==> src/rtl/dmem_if.sv <==
// dmem_if: one requester port of the data-memory arbiter (req: valid/write/addr/wdata/ready; rsp: valid/rdata); master = requester, slave = arbiter
interface dmem_if #(parameter int ADDR_W = 9, parameter int DATA_W = 32);
  logic              req_valid;
  logic              req_write;
  logic [ADDR_W-1:0] req_addr;
  logic [DATA_W-1:0] req_wdata;
  logic              req_ready;
  logic              rsp_valid;
  logic [DATA_W-1:0] rsp_rdata;
  modport master (output req_valid, req_write, req_addr, req_wdata, input req_ready, rsp_valid, rsp_rdata);
  modport slave (input req_valid, req_write, req_addr, req_wdata, output req_ready, rsp_valid, rsp_rdata);
endinterface

==> src/rtl/dmem_arbiter.sv <==
// dmem_arbiter: two-port arbiter/sequencer for a 512x32 data memory; ports clk, reset, p0/p1 (dmem_if.slave), mem_addr/mem_wdata/mem_we out, mem_rdata in
module dmem_arbiter #(
  parameter int ADDR_W    = 9,
  parameter int DATA_W    = 32,
  parameter int ARB_MODE  = 0,
  parameter int PRIO_INIT = 0
) (
  input  logic              clk,
  input  logic              reset,
  dmem_if.slave             p0,
  dmem_if.slave             p1,
  output logic [ADDR_W-1:0] mem_addr,
  output logic [DATA_W-1:0] mem_wdata,
  output logic              mem_we,
  input  logic [DATA_W-1:0] mem_rdata
);
  typedef enum logic {IDLE, BUSY} state_t;
  state_t            state;
  logic              rr, win_q, wr_q, g0, g1, rv0, rv1;
  logic [ADDR_W-1:0] addr_q;
  logic [DATA_W-1:0] wdata_q, rd0, rd1;
  always_comb begin
    g0 = state == IDLE && !reset && p0.req_valid && (!p1.req_valid || ARB_MODE != 0 || !rr);
    g1 = state == IDLE && !reset && p1.req_valid && !g0;
  end
  assign p0.req_ready = g0;
  assign p1.req_ready = g1;
  assign p0.rsp_valid = rv0 && !reset;
  assign p1.rsp_valid = rv1 && !reset;
  assign p0.rsp_rdata = rd0;
  assign p1.rsp_rdata = rd1;
  assign mem_addr  = addr_q;
  assign mem_wdata = wdata_q;
  assign mem_we    = state == BUSY && wr_q && !reset;
  always_ff @(posedge clk) begin
    if (reset) begin
      state   <= IDLE;
      rr      <= PRIO_INIT != 0;
      win_q   <= 1'b0;
      wr_q    <= 1'b0;
      addr_q  <= '0;
      wdata_q <= '0;
      rv0     <= 1'b0;
      rv1     <= 1'b0;
      rd0     <= '0;
      rd1     <= '0;
    end else begin
      rv0 <= 1'b0;
      rv1 <= 1'b0;
      if (state == IDLE) begin
        if (g0 || g1) begin
          state   <= BUSY;
          win_q   <= g1;
          wr_q    <= g1 ? p1.req_write : p0.req_write;
          addr_q  <= g1 ? p1.req_addr : p0.req_addr;
          wdata_q <= g1 ? p1.req_wdata : p0.req_wdata;
          if (ARB_MODE == 0) rr <= !g1;
        end
      end else begin
        state <= IDLE;
        rv0   <= !win_q;
        rv1   <= win_q;
        if (win_q) rd1 <= wr_q ? '0 : mem_rdata;
        else rd0 <= wr_q ? '0 : mem_rdata;
      end
    end
  end
endmodule

==> src/flat_wrapper.sv <==
// flat-port wrapper written by rule: the top's interface ports become plain ports
module dmem_arbiter_flat 
#(
  parameter int ADDR_W    = 9,
  parameter int DATA_W    = 32,
  parameter int ARB_MODE  = 0,
  parameter int PRIO_INIT = 0
)
  (clk, reset, mem_addr, mem_wdata, mem_we, mem_rdata, p0_req_valid, p0_req_write, p0_req_addr, p0_req_wdata, p0_req_ready, p0_rsp_valid, p0_rsp_rdata, p1_req_valid, p1_req_write, p1_req_addr, p1_req_wdata, p1_req_ready, p1_rsp_valid, p1_rsp_rdata);
  dmem_if #(.ADDR_W(ADDR_W), .DATA_W(DATA_W)) p0_i ();
  dmem_if #(.ADDR_W(ADDR_W), .DATA_W(DATA_W)) p1_i ();
  input  logic clk;
  input  logic reset;
  output logic [ADDR_W-1:0] mem_addr;
  output logic [DATA_W-1:0] mem_wdata;
  output logic mem_we;
  input  logic [DATA_W-1:0] mem_rdata;
  input wire logic [$bits(p0_i.req_valid)-1:0] p0_req_valid;
  input wire logic [$bits(p0_i.req_write)-1:0] p0_req_write;
  input wire logic [$bits(p0_i.req_addr)-1:0] p0_req_addr;
  input wire logic [$bits(p0_i.req_wdata)-1:0] p0_req_wdata;
  output wire logic [$bits(p0_i.req_ready)-1:0] p0_req_ready;
  output wire logic [$bits(p0_i.rsp_valid)-1:0] p0_rsp_valid;
  output wire logic [$bits(p0_i.rsp_rdata)-1:0] p0_rsp_rdata;
  input wire logic [$bits(p1_i.req_valid)-1:0] p1_req_valid;
  input wire logic [$bits(p1_i.req_write)-1:0] p1_req_write;
  input wire logic [$bits(p1_i.req_addr)-1:0] p1_req_addr;
  input wire logic [$bits(p1_i.req_wdata)-1:0] p1_req_wdata;
  output wire logic [$bits(p1_i.req_ready)-1:0] p1_req_ready;
  output wire logic [$bits(p1_i.rsp_valid)-1:0] p1_rsp_valid;
  output wire logic [$bits(p1_i.rsp_rdata)-1:0] p1_rsp_rdata;
  assign p0_i.req_valid = p0_req_valid;
  assign p0_i.req_write = p0_req_write;
  assign p0_i.req_addr = p0_req_addr;
  assign p0_i.req_wdata = p0_req_wdata;
  assign p0_req_ready = p0_i.req_ready;
  assign p0_rsp_valid = p0_i.rsp_valid;
  assign p0_rsp_rdata = p0_i.rsp_rdata;
  assign p1_i.req_valid = p1_req_valid;
  assign p1_i.req_write = p1_req_write;
  assign p1_i.req_addr = p1_req_addr;
  assign p1_i.req_wdata = p1_req_wdata;
  assign p1_req_ready = p1_i.req_ready;
  assign p1_rsp_valid = p1_i.rsp_valid;
  assign p1_rsp_rdata = p1_i.rsp_rdata;
  dmem_arbiter #(.ADDR_W(ADDR_W), .DATA_W(DATA_W), .ARB_MODE(ARB_MODE), .PRIO_INIT(PRIO_INIT)) u_core (.clk(clk), .reset(reset), .p0(p0_i), .p1(p1_i), .mem_addr(mem_addr), .mem_wdata(mem_wdata), .mem_we(mem_we), .mem_rdata(mem_rdata));
endmodule
==> config.mk <==
export PLATFORM = ihp-sg13g2
export DESIGN_NAME = dmem_arbiter_flat
export DESIGN_NICKNAME = d
export VERILOG_FILES = /design/src/rtl/dmem_if.sv /design/src/rtl/dmem_arbiter.sv /design/src/flat_wrapper.sv
export SDC_FILE = /design/constraint.sdc
export NUM_CORES = 1
export LEC_CHECK = 0
export BUFFER_PORTS_ARGS = -buffer_cell sg13g2_buf_2
export CORE_UTILIZATION = 50
export CTS_CLUSTER_DIAMETER = 120
export DETAILED_ROUTE_END_ITERATION = 10
export GPL_ROUTABILITY_DRIVEN = 0
export MAX_ROUTING_LAYER = Metal4
export PLACE_DENSITY = 0.91
export SLEW_MARGIN = 20
export SYNTH_ARGS = -nofsm -noshare
export SYNTH_HDL_FRONTEND = slang
export SYNTH_SLANG_ARGS = --single-unit
export TNS_END_PERCENT = 100
==> constraint.sdc <==
create_clock -name clk -period 1.2 [get_ports clk]
set_input_delay 0.18 -clock clk [delete_from_list [all_inputs] [get_ports clk]]
set_output_delay 0.18 -clock clk [all_outputs]
set_load 0.005 [all_outputs]
==> flow_summary.json, run 1 <==
{
  "first_global_vias": 5325,
  "tightest_slew_ps": 290,
  "syn_inst": 580,
  "crit_top_cell": "buf_8",
  "metal4_length_um": 409,
  "htreeDepth": 4,
  "tap_cells": 0,
  "timing.final.crit_share": 0.963,
  "setup_slack_ps": 44.0,
  "hp-class": "in2reg",
  "cellInternalPower_w": 0.00770,
  "path_clk_slew_ps": 30,
  "critPathTopFamily": "buffers and inverters",
  "critPathArrivalTime_ps": 1300,
  "route.metal3.wl_mm": 10.6,
  "skew_ps": 3.73,
  "nets": 1097,
  "crit_start": "u_core.state$_SDFF_PP0_",
  "cts_sinks": 111,
  "die-area_um2": 30700,
  "drt_first_iter_violations": 238,
  "crit_fanout": 8,
  "swShare": 0.172,
  "seqPwrFrac": 0.574,
  "final_cells": 976,
  "cts_tree": "built",
  "final-hold-violation-count": 0,
  "combPwrFrac": 0.100,
  "fin_crit_ps": 1160,
  "reg2reg_to": "u_core.mem_wdata[14]$_SDFFE_PP0P_",
  "power.net_switching_w": 0.00160,
  "timing.hold.ws_ps": 65.6,
  "synth_warnings": 1,
  "failed_checks": "fanout limit",
  "end_kind": "flip-flop",
  "vias": 5024,
  "reg2reg_depth": 9,
  "fp.dieH_um": 175,
  "wl_metal2_mm": 13.2,
  "r2r_setup_slack_ps": 40,
  "route.detailed.drc": 0,
  "relSlewSlack": 0.884,
  "ys_ff_latch": 111,
  "vias_per_cell": 5.15,
  "synth_area_um2": 9830,
  "startpoint_type": "flip-flop",
  "rsz0062_at_grt": "true",
  "fp-row-count": 36,
  "maxCapViolations": 0,
  "cp_num_buf_inv": 5,
  "drt-wirelength-per-cell_um": 24.8,
  "clk_path_buf_depth": 2,
  "fin_setup_tns_ps": 0,
  "drt_wl_total_mm": 24.2,
  "path_class": "reg2reg",
  "core_area_um2": 19000,
  "finalSetupViolations": 0,
  "place_inst": 948,
  "worstPathRequired_ps": 1340,
  "status": "complete, but fails checks",
  "numCtsBuffers": 17,
  "cp_slowest_stage_delay_ps": 170,
  "drv_fanout": 1,
  "grt-ovfl-total": 0,
  "drt_first_pass_iters": 4,
  "worstPathCellList": "nand2b_2, or3_1, buf_8, inv_16, buf_1, buf_8, buf_8, a21oi_2, a221oi_1",
  "grt_pass1_wl_mm": 36.6,
  "drive_above_1_share": 0.328,
  "max_freq_ghz": 0.865,
  "synth_seq_area_share": 0.553,
  "r2r_start": "u_core.state$_SDFF_PP0_",
  "vdd_drop_max_uv": 62300,
  "synth.avg_cell_area_um2": 16.9,
  "powerDensity_nw_per_um2": 672,
  "maxSlewViolCount": 0,
  "final_util": 0.728,
  "die_w_um": 175,
  "detail-route-antenna-nets": 0,
  "initial_utilization": 0.517,
  "portBuffers": 229,
  "grt_max_degree": 17,
  "area_delta_synth_final_pct": 40.8,
  "pin_count": 230,
  "pwr-share-clk": 0.326,
  "antenna_found_initial": 0,
  "synth_cell_types": 20,
  "worstSkewPairLatency_ps": 290,
  "hpwl_mm": 19.6,
  "grt_usage": 0.145,
  "crit_slowest_cell": "dfrbpq_1",
  "dp_slack_ps": -7.06,
  "root_buffer": "buf_8",
  "cp.depth": 9,
  "leakage_nw": 436,
  "diodes": 0,
  "postCtsHoldBufs": 0,
  "setup.worst_path.end": "u_core.mem_wdata[14]$_SDFFE_PP0P_"
}
## worst min path at each step
stage                                               from                                    to  slack, ps  cells after the start
detailed placement  u_core.p1.rsp_rdata[12]$_SDFFE_PP0P_  u_core.p1.rsp_rdata[12]$_SDFFE_PP0P_        290                      2
floorplan            u_core.p0.rsp_rdata[0]$_SDFFE_PP0P_   u_core.p0.rsp_rdata[0]$_SDFFE_PP0P_        290                      2
global route                              p0_req_addr[4]       u_core.mem_addr[4]$_SDFFE_PP0P_         50                      3
global placement     u_core.p1.rsp_rdata[4]$_SDFFE_PP0P_   u_core.p1.rsp_rdata[4]$_SDFFE_PP0P_        280                      2
finish                                  p0_req_wdata[27]     u_core.mem_wdata[27]$_SDFFE_PP0P_         70                      3
CTS                                     p0_req_wdata[10]     u_core.mem_wdata[10]$_SDFFE_PP0P_         50                      3
## per-layer routing
| layer | vias to the layer above | part of all wire | global-route usage |
|---|---|---|---|
| Metal1 | 2691 | - | - |
| Metal2 | 2229 | 0.55 | 0.265 |
| Metal3 | 104 | 0.44 | 0.164 |
| Metal4 | 0 | 0.017 | 0 |
| Metal5 | - | 0 | - |
## logic make-up after synthesis
logic type | synth area share
compound gates | 0.183
buf+inv | 0.0893
flops | 0.553
other cells | 0.000738
simple gates | 0.173
## flip-flops by register name (all words and copies together), names as in the netlist, 9 cells and up
register	count
u_core.mem_wdata	32
u_core.p0.rsp_rdata	32
u_core.p1.rsp_rdata	32
u_core.mem_addr	9
## power groups by stage
stage | registers, W | logic [W] | clock network, W
floorplan | 0.00537 | 0.000455 | 0
global placement | 0.00537 | 0.000867 | 0
detailed placement | 0.00538 | 0.000886 | 0
CTS | 0.00534 | 0.000900 | 0.00308
global route | 0.00535 | 0.00103 | 0.00321
finish | 0.00534 | 0.000928 | 0.00304
## worst register-to-register path: stages (launching register included)
cell      delay (ps)
dfrbpq_1         170
nand2b_2         100
or3_1            160
buf_8            100
inv_16            30
buf_1             80
buf_8             90
buf_8             80
a21oi_2           60
a221oi_1         140
## cells in the final DEF (no fill, tap or decap), drive strengths merged, types with 2 or more instances in the layout
cell type,count
a21oi,108
a221oi,42
buf,334
dfrbpq,111
inv,47
nand2,172
nand2b,3
nor2,8
nor2b,36
nor3,2
tiehi,111
## synthesized netlist by cell type (all sizes together)
| cell type | instances | area share |
|---|---|---|
| nor2 | 8 | 0.0059 |
| a221oi | 42 | 0.062 |
| nor3 | 2 | 0.0018 |
| nor2b | 36 | 0.033 |
| buf | 49 | 0.061 |
| or3 | 1 | 0.0013 |
| inv | 46 | 0.028 |
| tiehi | 1 | 0.00074 |
| dfrbpq | 111 | 0.55 |
| and2 | 1 | 0.00092 |
| a21oi | 108 | 0.12 |
| nand2 | 172 | 0.13 |
| nand2b | 3 | 0.0033 |
## metrics by stage
step                area (um^2)  power [W]
floorplan                 10600    0.00582
global placement          12900    0.00624
detailed placement        12900    0.00627
CTS                       13700    0.00932
global route              13800    0.00959
finish                    13800    0.00931
## final cells by class
cell class	count	area (um^2)
sequential	111	5440
multi-input combinational	373	3510
inverter	46	279
timing repair buffer	317	3050
fill	816	5160
clock buffer	17	749
clock inverter	1	5.44
tie	111	806
## repair_timing
item	CTS	global route
setup endpoints to repair	1	25
pin swaps	1	3
setup buffers	2	8
hold endpoints to repair	0	0
gates resized for setup	2	13
(Power assumes the default switching activity.)
==> inputs of run 2 (changes only) <==
- CORE_ASPECT_RATIO: not set -> 0.75
- CTS_BUF_LIST: not set -> sg13g2_buf_16
- TNS_END_PERCENT: 100 -> 10
==> flow_summary.json, run 2 (synthesis results as in run 1) <==
{
  "final_util": 0.720,
  "die_w_um": 197,
  "r2r_start": "u_core.state$_SDFF_PP0_",
  "finalSetupViolations": 0,
  "grt-ovfl-total": 0,
  "clk_path_buf_depth": 2,
  "postCtsHoldBufs": 0,
  "portBuffers": 229,
  "crit_start": "u_core.state$_SDFF_PP0_",
  "metal4_length_um": 562,
  "cp_num_buf_inv": 4,
  "timing.final.crit_share": 0.945,
  "worstPathRequired_ps": 1020,
  "route.detailed.drc": 0,
  "pin_count": 230,
  "crit_slowest_cell": "dfrbpq_1",
  "die-area_um2": 30800,
  "layout_commonest_cell": "buf_2",
  "nets": 1088,
  "drt-wirelength-per-cell_um": 25.0,
  "wl_metal2_mm": 13.6,
  "startpoint_type": "flip-flop",
  "hpwl_mm": 20.0,
  "cts_sinks": 111,
  "root_buffer": "buf_16",
  "tightest_slew_ps": 277,
  "fin_crit_ps": 1130,
  "worstSkewPairLatency_ps": 210,
  "failed_checks": "fanout limit",
  "core_area_um2": 18900,
  "drv_fanout": 1,
  "fillCellCount": 867,
  "cts_setup_buffers": 0,
  "setup_slack_ps": 66.3,
  "route.metal3.wl_mm": 10.1,
  "path_class": "reg2out",
  "grt_pass1_wl_mm": 37.0,
  "most-common-layout-cells": "buf_2 (248), nand2_1 (172), dfrbpq_1 (111), tiehi (111), a21oi_1 (69)",
  "powerDensity_nw_per_um2": 684,
  "drive_above_1_share": 0.325,
  "skew_ps": 4.00,
  "max_freq_ghz": 0.882,
  "grt_usage": 0.146,
  "maxCapViolations": 0,
  "tap_cells": 0,
  "cp_slowest_stage_delay_ps": 170,
  "finalInstanceArea_um2": 13600,
  "vdd_drop_max_uv": 13500,
  "hp-class": "in2reg",
  "drt_first_iter_violations": 285,
  "placed_cell_area_um2": 12800,
  "critPathArrivalTime_ps": 950,
  "crit_fanout": 8,
  "vias_per_cell": 5.20,
  "numCtsBuffers": 17,
  "antenna_found_initial": 0,
  "grt_max_degree": 17,
  "p_total_w": 0.00931,
  "cts_tree": "built",
  "worstHoldStart": "p0_req_wdata[31]",
  "end_kind": "output port",
  "final-hold-violation-count": 0,
  "maxSlewViolCount": 0,
  "critPathTopFamily": "buffers and inverters",
  "htreeDepth": 4,
  "first_global_vias": 5365,
  "fp.dieH_um": 156,
  "initial_utilization": 0.520,
  "relSlewSlack": 0.889,
  "leakage_nw": 429,
  "detail-route-antenna-nets": 0,
  "worstPathCellList": "nand2b_2, or3_1, buf_8, inv_16, buf_2, buf_2",
  "area_delta_synth_final_pct": 38.4,
  "vias": 5030,
  "drt_wl_total_mm": 24.2,
  "diodes": 0,
  "drt_first_pass_iters": 4,
  "status": "complete, but fails checks",
  "fp-row-count": 31,
  "dp_slack_ps": 18.9,
  "path_clk_slew_ps": 30,
  "crit_top_cell": "buf_2"
}
run 2: metrics by stage:
step	instances	setup TNS, ps	hold WS [ps]
6_report	967	0	143
5_1_grt	967	-1.33	123
4_1_cts	967	0	120
3_5_place_dp	949	0	288
3_3_place_gp	949	0	285
2_1_floorplan	690	0	285
run 2: what timing repair did:
action                                 in CTS  in global routing
setup endpoints to repair                   0                  8
gates resized for setup                     0                  4
endpoints found under the hold margin       0                  0
run 2: worst paths after layout:
path	end	slack, ps	depth (start not counted)
worst min register to register	u_core.p0.rsp_rdata[18]$_SDFFE_PP0P_	300	2
worst min-delay path	u_core.mem_wdata[31]$_SDFFE_PP0P_	140	3
worst max register to register	u_core.mem_wdata[3]$_SDFFE_PP0P_	90	7
worst max-delay path	p1_req_ready	70	6
run 2: layer usage:
metal | track usage | part of all wire
Metal5 | - | 0
Metal4 | 0.000887 | 0.023
Metal3 | 0.157 | 0.42
Metal2 | 0.276 | 0.56
run 2: layout make-up:
| class | instances | area [um^2] | share of cell area |
|---|---|---|---|
| clock buffers | 17 | 771 | 0.0567 |
| clock inverters | 1 | 5.44 | 0.000400 |
| inverters | 46 | 279 | 0.0205 |
| multi-input cells | 373 | 3510 | 0.258 |
| flip-flops and latches | 111 | 5440 | 0.400 |
| tie cells | 111 | 806 | 0.0592 |
| repair buffers | 308 | 2800 | 0.206 |
run 2: tightest hold or removal path: stages:
cell and delay (ps):
buf_2 60, nand2_1 30, a221oi_1 50
run 2: where the power goes:
group | internal, W | total [W] | switching, W
clock network | 0.00205 | 0.00307 | 0.00103
logic | 0.000405 | 0.000885 | 0.000480
registers | 0.00527 | 0.00535 | 0.0000743
total | 0.00772 | 0.00931 | 0.00158
